`config.mk`:
```
export PLATFORM = ihp-sg13g2
export DESIGN_NAME = reorder_buffer_p
export DESIGN_NICKNAME = d
export VERILOG_FILES = /design/src/rtl/reorder_buffer_p.sv
export SDC_FILE = /design/constraint.sdc
export NUM_CORES = 2
export LEC_CHECK = 0
export ABC_AREA = 1
export BUFFER_PORTS_ARGS = -buffer_cell sg13g2_buf_4
export CORE_UTILIZATION = 60
export DETAILED_ROUTE_END_ITERATION = 10
export PLACE_DENSITY = 0.77
export SKIP_LAST_GASP = 1
export SYNTH_ARGS = -nofsm -noshare
export SYNTH_HDL_FRONTEND = slang
export SYNTH_SLANG_ARGS = --single-unit
```
`constraint.sdc`:
```
create_clock -name clk -period 2.4 [get_ports clk]
set_clock_uncertainty 0.2 [all_clocks]
set_input_delay 0.48 -clock clk [delete_from_list [all_inputs] [get_ports clk]]
set_output_delay 0.48 -clock clk [all_outputs]
set_load 0.05 [all_outputs]
```
`src/rtl/reorder_buffer_p.sv`:
```
// Reorder buffer: in-order allocation from rename, out-of-order writeback from
// WB_PORTS ALUs, and in-order retirement of up to COMMIT_W entries per cycle.
// It also provides source-operand lookup with writeback bypass and a selective
// flush that squashes every entry younger than a given tag.
//
// Ports:
//   clk, rst                   clock, asynchronous active-low reset
//   alloc_valid/dest           rename request and its destination register
//   alloc_ready/tag            room available (no flush) / tag handed out
//   wb_valid/tag/value         per-port writeback, port i in slice i
//   src_tag -> src_done/value  two operand lookups, bypassing this cycle's writebacks
//   flush_valid/tag            squash entries strictly younger than flush_tag
//   commit_valid/dest/value/tag  retirement slots; valid is a run of ones from bit 0
//   count                      occupied entries
module reorder_buffer_p #(
  parameter int unsigned DEPTH    = 16,
  parameter int unsigned DATA_W   = 32,
  parameter int unsigned REG_W    = 5,
  parameter int unsigned WB_PORTS = 2,
  parameter int unsigned COMMIT_W = 2,
  localparam int unsigned TAG_W   = $clog2(DEPTH)
) (
  input  logic                         clk,
  input  logic                         rst,
  input  logic                         alloc_valid,
  input  logic [REG_W-1:0]             alloc_dest,
  output logic                         alloc_ready,
  output logic [TAG_W-1:0]             alloc_tag,
  input  logic [WB_PORTS-1:0]          wb_valid,
  input  logic [WB_PORTS*TAG_W-1:0]    wb_tag,
  input  logic [WB_PORTS*DATA_W-1:0]   wb_value,
  input  logic [2*TAG_W-1:0]           src_tag,
  output logic [1:0]                   src_done,
  output logic [2*DATA_W-1:0]          src_value,
  input  logic                         flush_valid,
  input  logic [TAG_W-1:0]             flush_tag,
  output logic [COMMIT_W-1:0]          commit_valid,
  output logic [COMMIT_W*REG_W-1:0]    commit_dest,
  output logic [COMMIT_W*DATA_W-1:0]   commit_value,
  output logic [COMMIT_W*TAG_W-1:0]    commit_tag,
  output logic [TAG_W:0]               count
);

  localparam int unsigned PTR_W = TAG_W + 1;

  logic [DEPTH-1:0]  valid_q, valid_d;
  logic [DEPTH-1:0]  done_q, done_d;
  logic [REG_W-1:0]  dest_q [DEPTH];
  logic [REG_W-1:0]  dest_d [DEPTH];
  logic [DATA_W-1:0] value_q [DEPTH];
  logic [DATA_W-1:0] value_d [DEPTH];
  logic [PTR_W-1:0]  head_q, head_d, tail_q, tail_d;
  logic [PTR_W-1:0]  n_commit;
  logic              alloc_fire;

  // Wrap bit in the MSB makes full and empty distinguishable.
  assign count       = tail_q - head_q;
  assign alloc_ready = (count < PTR_W'(DEPTH)) && !flush_valid;
  assign alloc_tag   = tail_q[TAG_W-1:0];
  assign alloc_fire  = alloc_valid && alloc_ready;

  // Commit slots: a running AND from head keeps commit_valid contiguous.
  // Entries outside [head, tail) are always invalid, so the run stops at tail.
  always_comb begin
    logic             run;
    logic [TAG_W-1:0] idx;
    run          = 1'b1;
    idx          = '0;
    n_commit     = '0;
    commit_valid = '0;
    commit_dest  = '0;
    commit_value = '0;
    commit_tag   = '0;
    for (int k = 0; k < COMMIT_W; k++) begin
      idx = head_q[TAG_W-1:0] + TAG_W'(k);
      run = run && valid_q[idx] && done_q[idx];
      commit_tag[k*TAG_W +: TAG_W] = idx;
      if (run) begin
        commit_valid[k]                = 1'b1;
        commit_dest[k*REG_W +: REG_W]  = dest_q[idx];
        commit_value[k*DATA_W +: DATA_W] = value_q[idx];
        n_commit                       = n_commit + PTR_W'(1);
      end
    end
  end

  // Operand lookup; ports scanned high to low so the lowest port wins.
  always_comb begin
    logic [TAG_W-1:0] st;
    st        = '0;
    src_done  = '0;
    src_value = '0;
    for (int j = 0; j < 2; j++) begin
      st          = src_tag[j*TAG_W +: TAG_W];
      src_done[j] = valid_q[st] && done_q[st];
      src_value[j*DATA_W +: DATA_W] = value_q[st];
      for (int i = WB_PORTS - 1; i >= 0; i--) begin
        if (wb_valid[i] && (wb_tag[i*TAG_W +: TAG_W] == st)) begin
          src_done[j] = 1'b1;
          src_value[j*DATA_W +: DATA_W] = wb_value[i*DATA_W +: DATA_W];
        end
      end
    end
  end

  // Next state. Order of application: writeback, commit clear, flush squash,
  // allocation, so a squash overrides a same-cycle writeback.
  always_comb begin
    logic [TAG_W-1:0] t;
    logic [TAG_W-1:0] f_off;
    logic [TAG_W-1:0] off;
    logic [PTR_W-1:0] keep;
    t       = '0;
    f_off   = '0;
    off     = '0;
    keep    = '0;
    valid_d = valid_q;
    done_d  = done_q;
    dest_d  = dest_q;
    value_d = value_q;
    head_d  = head_q + n_commit;
    tail_d  = tail_q;

    for (int i = WB_PORTS - 1; i >= 0; i--) begin
      t = wb_tag[i*TAG_W +: TAG_W];
      if (wb_valid[i] && valid_q[t]) begin
        done_d[t]  = 1'b1;
        value_d[t] = wb_value[i*DATA_W +: DATA_W];
      end
    end

    for (int k = 0; k < COMMIT_W; k++) begin
      if (commit_valid[k]) begin
        t          = head_q[TAG_W-1:0] + TAG_W'(k);
        valid_d[t] = 1'b0;
        done_d[t]  = 1'b0;
      end
    end

    if (flush_valid) begin
      // Age is the distance from head; anything older than flush_tag survives.
      f_off = flush_tag - head_q[TAG_W-1:0];
      for (int e = 0; e < DEPTH; e++) begin
        off = TAG_W'(e) - head_q[TAG_W-1:0];
        if (off > f_off) begin
          valid_d[e] = 1'b0;
          done_d[e]  = 1'b0;
        end
      end
      // Tail is rebuilt from head so the wrap bit stays consistent; never let
      // it fall behind a head that retired past the survivors.
      keep   = PTR_W'(f_off) + PTR_W'(1);
      tail_d = head_q + ((n_commit > keep) ? n_commit : keep);
    end

    if (alloc_fire) begin
      t          = tail_q[TAG_W-1:0];
      valid_d[t] = 1'b1;
      done_d[t]  = 1'b0;
      dest_d[t]  = alloc_dest;
      value_d[t] = '0;
      tail_d     = tail_q + PTR_W'(1);
    end
  end

  always_ff @(posedge clk or negedge rst) begin
    if (!rst) begin
      valid_q <= '0;
      done_q  <= '0;
      head_q  <= '0;
      tail_q  <= '0;
      for (int e = 0; e < DEPTH; e++) begin
        dest_q[e]  <= '0;
        value_q[e] <= '0;
      end
    end else begin
      valid_q <= valid_d;
      done_q  <= done_d;
      head_q  <= head_d;
      tail_q  <= tail_d;
      dest_q  <= dest_d;
      value_q <= value_d;
    end
  end

endmodule

```
`ihp-sg13g2_excerpts/config.mk`:
```
# From ihp-sg13g2/config.mk (excerpt)
# The design's config.mk overrides what is set with ?=.
export DONT_USE_CELLS += \
sg13g2_lgcp_1 \
sg13g2_sighold \
sg13g2_slgcp_1 \
sg13g2_dfrbp_2
export CORE_MARGIN ?= 17.5
export PLACE_DENSITY ?= 0.65
export MIN_ROUTING_LAYER    ?= Metal2
export MAX_ROUTING_LAYER    ?= Metal5
```
`ihp-sg13g2_excerpts/tech.lef`:
```
# From ihp-sg13g2/lef/sg13g2_tech.lef (excerpt)
LAYER Metal2
  TYPE ROUTING ;
  DIRECTION VERTICAL ;
  PITCH 0.48 ;
  WIDTH 0.20 ;
END Metal2
LAYER Metal3
  TYPE ROUTING ;
  DIRECTION HORIZONTAL ;
  PITCH 0.42 ;
  WIDTH 0.20 ;
END Metal3
LAYER Metal4
  TYPE ROUTING ;
  DIRECTION VERTICAL ;
  PITCH 0.48 ;
  WIDTH 0.20 ;
END Metal4
LAYER Metal5
  TYPE ROUTING ;
  DIRECTION HORIZONTAL ;
  PITCH 0.42 ;
  WIDTH 0.20 ;
END Metal5
# From ihp-sg13g2/lef/sg13g2_stdcell.lef (excerpt)
SITE CoreSite
  CLASS CORE ;
  SIZE 0.48 BY 3.78 ;
END CoreSite
```
`ihp-sg13g2_excerpts/setRC.tcl`:
```
# From ihp-sg13g2/setRC.tcl (excerpt)
# kohm/um and pF/um, for estimates until the routed wires are extracted.
set_layer_rc -layer Metal2 -resistance 2.53519E-03 -capacitance 1.69121E-04
set_layer_rc -layer Metal3 -resistance 1.54329E-03 -capacitance 1.82832E-04
set_layer_rc -layer Metal4 -resistance 6.31424E-04 -capacitance 1.66454E-04
set_layer_rc -layer Metal5 -resistance 6.84051E-04 -capacitance 8.57431E-05
set_wire_rc -signal -resistance 2.07259E-03 -capacitance 1.73072E-04
set_wire_rc -clock -resistance 2.48603E-03 -capacitance 1.44812E-04
```
`ihp-sg13g2_excerpts/cells.lib`:
```
/* Parts of the Liberty data used for synthesis and timing (excerpt, values as in the source).
   Cells: for some kinds of gate, the type with the most total area after synthesis. It also covers
   part of the worst setup path after layout. Delay tables are given for some arcs of that path, cut
   to the rows and columns near its slews and loads. Further tables are examples, with their first
   few index points only. Other cells, attributes and tables are omitted. */
/* ihp-sg13g2/lib/sg13g2_stdcell_typ_1p20V_25C.lib */
library (sg13g2_stdcell_typ_1p20V_25C) {
  delay_model : table_lookup;
  capacitive_load_unit (1,pf);
  leakage_power_unit : "1pW";
  time_unit : "1ns";
  voltage_unit : "1V";
  input_threshold_pct_fall : 50;
  input_threshold_pct_rise : 50;
  nom_temperature : 25;
  nom_voltage : 1.2;
  output_threshold_pct_fall : 50;
  output_threshold_pct_rise : 50;
  slew_lower_threshold_pct_fall : 20;
  slew_lower_threshold_pct_rise : 20;
  slew_upper_threshold_pct_fall : 80;
  slew_upper_threshold_pct_rise : 80;
  operating_conditions (sg13g2_stdcell_typ_1p20V_25C) {
    process : 1;
    temperature : 25;
    voltage : 1.2;
  }
  lu_table_template (TIMING_DELAY_7x7ds1) {
    variable_1 : input_net_transition;
    variable_2 : total_output_net_capacitance;
  }
  power_lut_template (passive_POWER_7x1ds1) {
    variable_1 : input_transition_time;
  }
  cell (sg13g2_a21oi_1) {
    area : 9.072;
    cell_leakage_power : 114.477;
    pin (Y) {
      direction : "output";
      function : "!((A1*A2)+B1)";
    }
    pin (A1) {
      direction : "input";
      capacitance : 0.00301392;
      rise_capacitance : 0.00298592;
      fall_capacitance : 0.00304192;
    }
    pin (A2) {
      direction : "input";
      capacitance : 0.00304949;
      rise_capacitance : 0.00309582;
      fall_capacitance : 0.00300316;
    }
    pin (B1) {
      direction : "input";
      capacitance : 0.00287829;
      rise_capacitance : 0.0029488;
      fall_capacitance : 0.00280779;
    }
  }
  cell (sg13g2_buf_1) {
    area : 7.2576;
    cell_leakage_power : 110.317;
    pin (X) {
      direction : "output";
      function : "A";
      timing () {
        related_pin : "A";
        timing_sense : positive_unate;
        timing_type : combinational;
        cell_fall (TIMING_DELAY_7x7ds1) {
          index_1 ("0.0186, 0.0966");
          index_2 ("0.001, 0.0234, 0.039");
          values ( \
            "0.0526983, 0.107891, 0.142774", \
            "0.0854813, 0.142136, 0.177085" \
          );
        }
      }
    }
    pin (A) {
      direction : "input";
      capacitance : 0.00226339;
      rise_capacitance : 0.00229273;
      fall_capacitance : 0.00223405;
    }
  }
  cell (sg13g2_dfrbpq_1) {
    area : 48.9888;
    cell_leakage_power : 510.516;
    pin (Q) {
      direction : "output";
      function : "IQ";
    }
    pin (CLK) {
      direction : "input";
      capacitance : 0.00276968;
      rise_capacitance : 0.00296935;
      fall_capacitance : 0.00253673;
      internal_power () {
        rise_power (passive_POWER_7x1ds1) {
          index_1 ("0.0186, 0.0966");
          values ( \
            "0.0110468, 0.0106605" \
          );
        }
      }
    }
    pin (D) {
      direction : "input";
      capacitance : 0.00141962;
      rise_capacitance : 0.00140953;
      fall_capacitance : 0.00142972;
    }
    pin (RESET_B) {
      direction : "input";
      capacitance : 0.00508666;
      rise_capacitance : 0.00509659;
      fall_capacitance : 0.00507838;
    }
    ff (IQ,IQN) {
      clear : "RESET_B'";
      clocked_on : "CLK";
      next_state : "D";
    }
  }
  cell (sg13g2_dfrbpq_2) {
    area : 50.8032;
    pin (Q) {
      direction : "output";
      function : "IQ";
      timing () {
        related_pin : "CLK";
        timing_sense : non_unate;
        timing_type : rising_edge;
        cell_rise (TIMING_DELAY_7x7ds1) {
          index_1 ("0.0186, 0.0966, 0.174");
          index_2 ("0.001, 0.0468");
          values ( \
            "0.167479, 0.239245", \
            "0.205028, 0.276785", \
            "0.230715, 0.302456" \
          );
        }
      }
    }
    pin (CLK) {
      direction : "input";
      capacitance : 0.00277906;
      rise_capacitance : 0.00297907;
      fall_capacitance : 0.00254571;
    }
    pin (D) {
      direction : "input";
      capacitance : 0.00142328;
      rise_capacitance : 0.00141333;
      fall_capacitance : 0.00143324;
    }
    pin (RESET_B) {
      direction : "input";
      capacitance : 0.00513072;
      rise_capacitance : 0.00514108;
      fall_capacitance : 0.00512209;
    }
    ff (IQ,IQN) {
      clear : "RESET_B'";
      clocked_on : "CLK";
      next_state : "D";
    }
  }
  cell (sg13g2_inv_4) {
    area : 10.8864;
    pin (Y) {
      direction : "output";
      function : "!(A)";
      timing () {
        related_pin : "A";
        timing_sense : negative_unate;
        timing_type : combinational;
        cell_fall (TIMING_DELAY_7x7ds1) {
          index_1 ("0.0186, 0.0966, 0.174");
          index_2 ("0.001, 0.0936");
          values ( \
            "0.0162646, 0.0721143", \
            "0.0319803, 0.117677", \
            "0.0399339, 0.151627" \
          );
        }
      }
    }
    pin (A) {
      direction : "input";
      capacitance : 0.0112211;
      rise_capacitance : 0.0114223;
      fall_capacitance : 0.0110198;
    }
  }
  cell (sg13g2_nand2_2) {
    area : 10.8864;
    pin (Y) {
      direction : "output";
      function : "!(A*B)";
      timing () {
        related_pin : "B";
        timing_sense : negative_unate;
        timing_type : combinational;
        cell_fall (TIMING_DELAY_7x7ds1) {
          index_1 ("0.0186, 0.0966");
          index_2 ("0.001, 0.0468");
          values ( \
            "0.0335398, 0.133185", \
            "0.0573555, 0.170153" \
          );
        }
      }
    }
    pin (A) {
      direction : "input";
      capacitance : 0.00559162;
      rise_capacitance : 0.00568422;
      fall_capacitance : 0.00549903;
    }
    pin (B) {
      direction : "input";
      capacitance : 0.00571313;
      rise_capacitance : 0.00595231;
      fall_capacitance : 0.00547395;
    }
  }
  cell (sg13g2_nor2_2) {
    area : 10.8864;
    pin (Y) {
      direction : "output";
      function : "!(A+B)";
      timing () {
        related_pin : "B";
        timing_sense : negative_unate;
        timing_type : combinational;
        cell_rise (TIMING_DELAY_7x7ds1) {
          index_1 ("0.0186, 0.0966, 0.174");
          index_2 ("0.001, 0.0234, 0.039");
          values ( \
            "0.0310609, 0.0993172, 0.144975", \
            "0.0515849, 0.133242, 0.179925", \
            "0.062146, 0.161613, 0.212425" \
          );
        }
      }
    }
    pin (A) {
      direction : "input";
      capacitance : 0.00580332;
      rise_capacitance : 0.0057576;
      fall_capacitance : 0.00584904;
    }
    pin (B) {
      direction : "input";
      capacitance : 0.00560432;
      rise_capacitance : 0.00575112;
      fall_capacitance : 0.00545751;
    }
  }
  cell (sg13g2_nor2b_2) {
    area : 12.7008;
    pin (Y) {
      direction : "output";
      function : "!(A+!B_N)";
      timing () {
        related_pin : "B_N";
        timing_sense : positive_unate;
        timing_type : combinational;
        cell_rise (TIMING_DELAY_7x7ds1) {
          index_1 ("0.0186, 0.0966, 0.174");
          index_2 ("0.001, 0.0468");
          values ( \
            "0.0785573, 0.213982", \
            "0.116584, 0.252127", \
            "0.14183, 0.278166" \
          );
        }
      }
    }
    pin (A) {
      direction : "input";
      capacitance : 0.00567165;
      rise_capacitance : 0.00582798;
      fall_capacitance : 0.00551533;
    }
    pin (B_N) {
      direction : "input";
      capacitance : 0.00268047;
      rise_capacitance : 0.00272502;
      fall_capacitance : 0.00263592;
    }
  }
  cell (sg13g2_o21ai_1) {
    area : 9.072;
    cell_leakage_power : 126.64;
    pin (Y) {
      direction : "output";
      function : "!((A1+A2)*B1)";
    }
    pin (A1) {
      direction : "input";
      capacitance : 0.00337155;
      rise_capacitance : 0.00346418;
      fall_capacitance : 0.00327892;
    }
    pin (A2) {
      direction : "input";
      capacitance : 0.0033406;
      rise_capacitance : 0.00352754;
      fall_capacitance : 0.00315366;
    }
    pin (B1) {
      direction : "input";
      capacitance : 0.00320963;
      rise_capacitance : 0.00329962;
      fall_capacitance : 0.00311964;
    }
  }
}
```
## Use of the excerpt's cells after synthesis

Cells by type:

| library cell | number | total area (sq um) |
|---|---|---|
| dfrbpq_1 | 634 | 31058.9 |
| o21ai_1 | 1263 | 11457.9 |
| a21oi_1 | 966 | 8763.6 |
| buf_1 | 979 | 7105.2 |
| nand2_2 | 21 | 228.6 |
| nor2_2 | 16 | 174.2 |
| inv_4 | 5 | 54.4 |
| nor2b_2 | 2 | 25.4 |
| types not in the excerpt (27) | 4198 | 37468.0 |
| all cells | 8084 | 96336.2 |

## Worst setup path after layout, arc by arc

With extracted wires. A load is pins plus wire; the timer also models wire resistance, so a delay can differ from the table's value at that load.

| launch | value |
|---|---|
| kind | reg-to-output |
| launch clock arrival | 0.3546 ns |

Arcs:

| library cell | timing arc | edge in and out | wire delay to the input (ns) | slew at the input (ns) | load capacitance (pF) | cell delay (ns) |
|---|---|---|---|---|---|---|
| dfrbpq_2 | CLK->Q | rise->rise | 0.0000 | 0.0274 | 0.0249 | 0.2089 |
| buf_1 | A->X | rise->rise | 0.0003 | 0.0621 | 0.0131 | 0.1038 |
| nand2_2 | B->Y | rise->fall | 0.0002 | 0.0621 | 0.0338 | 0.1229 |
| nor2_2 | B->Y | fall->rise | 0.0005 | 0.1116 | 0.0188 | 0.1210 |
| buf_2 | A->X | rise->rise | 0.0005 | 0.1054 | 0.0122 | 0.1136 |
| nor2_2 | B->Y | rise->fall | 0.0002 | 0.0385 | 0.0099 | 0.0376 |
| nor2_2 | B->Y | fall->rise | 0.0001 | 0.0402 | 0.0216 | 0.1025 |
| buf_2 | A->X | rise->rise | 0.0005 | 0.1058 | 0.0165 | 0.1204 |
| inv_4 | A->Y | rise->fall | 0.0003 | 0.0464 | 0.0161 | 0.0326 |
| buf_2 | A->X | fall->fall | 0.0002 | 0.0224 | 0.0231 | 0.0922 |
| nand2_1 | B->Y | fall->rise | 0.0008 | 0.0472 | 0.0056 | 0.0504 |
| nor2b_2 | B_N->Y | rise->rise | 0.0000 | 0.0427 | 0.0177 | 0.1397 |
| inv_2 | A->Y | rise->fall | 0.0001 | 0.0896 | 0.0172 | 0.0611 |
| nor2_2 | A->Y | fall->rise | 0.0002 | 0.0438 | 0.0210 | 0.1087 |
| inv_4 | A->Y | rise->fall | 0.0004 | 0.1023 | 0.0371 | 0.0659 |
| buf_1 | A->X | fall->fall | 0.0006 | 0.0490 | 0.0067 | 0.0795 |
| buf_4 | A->X | fall->fall | 0.0001 | 0.0306 | 0.0425 | 0.0963 |
| nor2_2 | B->Y | fall->rise | 0.0013 | 0.0461 | 0.0350 | 0.1445 |
| buf_8 | A->X | rise->rise | 0.0018 | 0.1583 | 0.0625 | 0.1372 |

| at the end point | value |
|---|---|
| data arrival time | 2.3039 ns |
| data required time | 1.7200 ns |
| path slack | -0.5839 ns |

==> flow_metrics.env <==
export IMPL_finalHoldViolCount=0
export IMPL_cp_arrival_ps=2300
export IMPL_fillers=5763
export IMPL_violations="max-fanout violations, negative setup slack"
export IMPL_drv_slew=0
export IMPL_rsz0062_at_grt="true"
export IMPL_min_to="dest_q[77]"
export IMPL_place_congestion=0.688
export IMPL_cp_top_family="buffers and inverters"
export IMPL_seq_area_frac_synth_pct=32.2
export IMPL_fmax_mhz=335
export IMPL_drv_fanout=1
export IMPL_crit_path_max_incr_delay_ps=210
export IMPL_ant_nets=0
export IMPL_numCtsBuffers=97
export IMPL_relSlewSlack_pct=81.6
export IMPL_peakVddDrop_v=0.0125
export IMPL_p_per_area_nw_per_um2=399
export IMPL_n_tap_cell=0
export IMPL_synth_warnings=1
export IMPL_synthTopCellsByArea="dfrbpq_1 (32%), o21ai_1 (12%), a21oi_1 (9.1%)"
export IMPL_grt_pass1_wl_mm=560
export IMPL_fp_row_count=105
export IMPL_synth_top_area_cell="dfrbpq_1"
export IMPL_die_w_um=436
export IMPL_path_clk_slew_ps=30
export IMPL_path_max_fanout=5
export IMPL_area_growth_pct=33.8
export IMPL_die_height_um=436
export IMPL_gr_total_overflow=0
export IMPL_ff2ff_path_depth=22
export IMPL_cts_tree="built"
export IMPL_synth_fp_nets=8179
export IMPL_port_buffers=254
export IMPL_min_path_type="reg -> reg"
export IMPL_worstPathRequired_ps=1720
export IMPL_vias=78400
export IMPL_syn_inst=8084
export IMPL_grt_pass1_vias=66700
export IMPL_p_switching_mw=18.5
export IMPL_htree_levels=4
export IMPL_cap_violations=0
export IMPL_dieArea_um2=190000
export IMPL_leakage_nw=3300
export IMPL_wl_per_cell_um=45.5
export IMPL_ff_latch_area_um2=31100
export IMPL_antennaDiodeCount=0
export IMPL_clkPwrFrac_pct=18.5
export IMPL_r2r_start="head_q[1]"
export IMPL_ys_ff_latch=634
export IMPL_antenna_found_initial=0
export IMPL_pwr_share_seq_pct=45.7
export IMPL_fin_ws_ps=-584
export IMPL_power_frac_comb_pct=35.8
export IMPL_netlist_area_um2=96400
export IMPL_hold_depth=2
export IMPL_start_kind="flop"
export IMPL_layout_drive_gt1_share_pct=21.3
export IMPL_multiInputGateArea_um2=54500
export IMPL_yosysUniqueCellTypes=35
export IMPL_drt_pass1_iter_count=6
export IMPL_swShare_pct=36.0
export IMPL_setup_viol=188
export IMPL_timing_final_crit_share_pct=124
export IMPL_dpl_worst_slack_ps=-410
export IMPL_nets=9397
export IMPL_min_period_ps=2980
export IMPL_cp_common_cell="nor2_2"
export IMPL_cp_slowest_cell="dfrbpq_2"
export IMPL_wl_mm=424
export IMPL_drc_errors=0
export IMPL_coreArea_um2=159000
export IMPL_clkSinkCount=634
export IMPL_timing_rr_end="tail_q[4]"
export IMPL_crit_buf_inv=10
export IMPL_path_class="reg -> out"
export IMPL_viasPerCell=8.43
export IMPL_worstPathCellList="buf_1, nand2_2, nor2_2, buf_2, nor2_2, nor2_2, buf_2, inv_4, buf_2, nand2_1, nor2b_2, inv_2, nor2_2, inv_4, buf_1, buf_4, nor2_2, buf_8"
export IMPL_syn_area_per_cell_um2=11.9
export IMPL_ctsLongestPathBuffers=3
export IMPL_tightest_slew_ps=463
export IMPL_root_buffer="buf_16"
export IMPL_synth_top_cell_area_share_pct=32.2
export IMPL_grt_total_usage_pct=26.1
export IMPL_worst_r2r_setup_slack_ps=-160
export IMPL_status="complete, but fails checks"
export IMPL_io_pins=255
export IMPL_start_util_pct=60.6
export IMPL_hp_start="dest_q[77]"
export IMPL_dp_hpwl_mm=298
export IMPL_critPathCaptureType="primary output"
export IMPL_p_int_mw=32.9
export IMPL_grt_max_degree=17
export IMPL_drt_iter0_drc=12800
export IMPL_tns_ps=-46840
export IMPL_insertion_delay_ps=360
==> cell type report <==
class                           count  area share [%]
Timing Repair Buffer             2330            28.2
Clock buffer                       98            3.45
Multi-Input combinational cell   5805            42.3
Sequential cell                   634            24.1
Inverter                          434            1.99
==> layer usage <==
metal	global-route usage [%]	wire, µm
Metal5	1.02	13900
Metal4	8.71	96700
Metal3	40.9	170000
Metal2	55.6	142000
==> logic make-up (layout without fill, tap and decap cells) <==
kind of cell,after synthesis,after routing,synth area share (%)
DFF,634,634,32.2
xor gates and xnor gates,33,33,0.497
and+or+nand+nor,2536,2536,20.7
AOI/OAI and AO/OA,3236,3236,33.5
buffers and inverters,1645,2862,13.1
==> cell usage in the layout, fill, tap and decap left out, types with 4 or more instances in the layout <==
master,count
nor4_1,11
dfrbpq_1,631
inv_8,4
nor4_2,30
nor2_2,80
inv_2,17
buf_16,302
buf_1,875
nand2_1,948
buf_4,348
nand2b_1,21
xor2_1,7
buf_8,517
a221oi_1,294
nor2_1,782
nor2b_2,4
nor3_1,28
a21oi_1,764
and4_1,4
a21o_1,7
xnor2_1,26
and2_1,6
inv_4,12
nand3_1,522
nand3b_1,14
nor2b_1,11
buf_2,386
a22oi_1,703
and2_2,19
o21ai_1,1263
inv_1,399
a21oi_2,205
nand2_2,47
==> sequential cells by signal (all words and copies together) (netlist names) <==
| name | flops |
|---|---|
| done_q | 16 |
| head_q | 5 |
| value_q | 512 |
| valid_q | 16 |
| dest_q | 80 |
| tail_q | 5 |
==> power groups by stage <==
| stage | combinational (mW) | sequential [mW] | clock (mW) |
|---|---|---|---|
| finish | 18.4 | 23.5 | 9.49 |
| floorplan | 11.1 | 21.1 | 0 |
| detailed placement | 15.3 | 23.1 | 0 |
| global route | 19.2 | 23.6 | 9.69 |
| CTS | 16.4 | 23.0 | 9.21 |
| global placement | 14.7 | 23.0 | 0 |
==> Yosys cell counts <==
| cell type | count |
|---|---|
| a21oi_2 | 3 |
| nand3b_1 | 14 |
| or2_1 | 1 |
| o21ai_1 | 1263 |
| a21o_1 | 7 |
| nor3_2 | 2 |
| and2_1 | 25 |
| nor4_1 | 41 |
| and3_1 | 3 |
| inv_8 | 1 |
| nand2_2 | 21 |
| nor2b_2 | 2 |
| a21oi_1 | 966 |
| nand3_1 | 522 |
| inv_4 | 5 |
| buf_16 | 3 |
| dfrbpq_1 | 634 |
| buf_4 | 71 |
| a221oi_1 | 294 |
| nor2_2 | 16 |
| and4_1 | 4 |
| buf_1 | 979 |
| nor2_1 | 846 |
| a22oi_1 | 703 |
| nand4_1 | 3 |
| buf_8 | 33 |
| nor2b_1 | 13 |
| inv_1 | 424 |
| inv_2 | 4 |
| nand2_1 | 974 |
| xor2_1 | 7 |
| buf_2 | 125 |
| nand2b_1 | 21 |
| nor3_1 | 28 |
| xnor2_1 | 26 |
==> what timing repair did <==
item | CTS | global route
gates resized for setup | 723 | 456
pin swaps | 187 | 218
gates cloned | 0 | 0
hold buffers | 0 | 0
setup buffers | 128 | 125
setup endpoints to repair | 149 | 658
==> worst max-delay path by stage <==
stage,from,endpoint,slack [ps],cells past startpoint
2_1_floorplan,head_q[1],value_q[463],-120,17
3_3_place_gp,head_q[0],commit_value[54],-400,14
3_5_place_dp,head_q[0],commit_value[54],-410,14
4_1_cts,head_q[1],commit_value[54],-390,15
5_1_grt,head_q[1],commit_value[61],-690,18
6_report,head_q[1],commit_value[61],-580,18
==> worst min-delay path, stage by stage, from the launching register on <==
cell	delay [ps]
dfrbpq_1	190
nand2_1	50
o21ai_1	40
==> stage by stage <==
stage / hold WS, ps / power [mW] / std cells / area (µm²) / utilization (%)
after floorplan: 77.0 / 32.2 / 8084 / 97200 / -
after global placement: 89.8 / 37.7 / 9028 / 113000 / 71.4
after detailed placement: 93.3 / 38.4 / 9033 / 113000 / 71.4
after CTS: 55.6 / 48.6 / 9226 / 125000 / 78.5
after global routing: 77.6 / 52.5 / 9301 / 129000 / 81.1
final: 114 / 51.4 / 9301 / 129000 / 81.1
(Power assumes the default switching activity.)
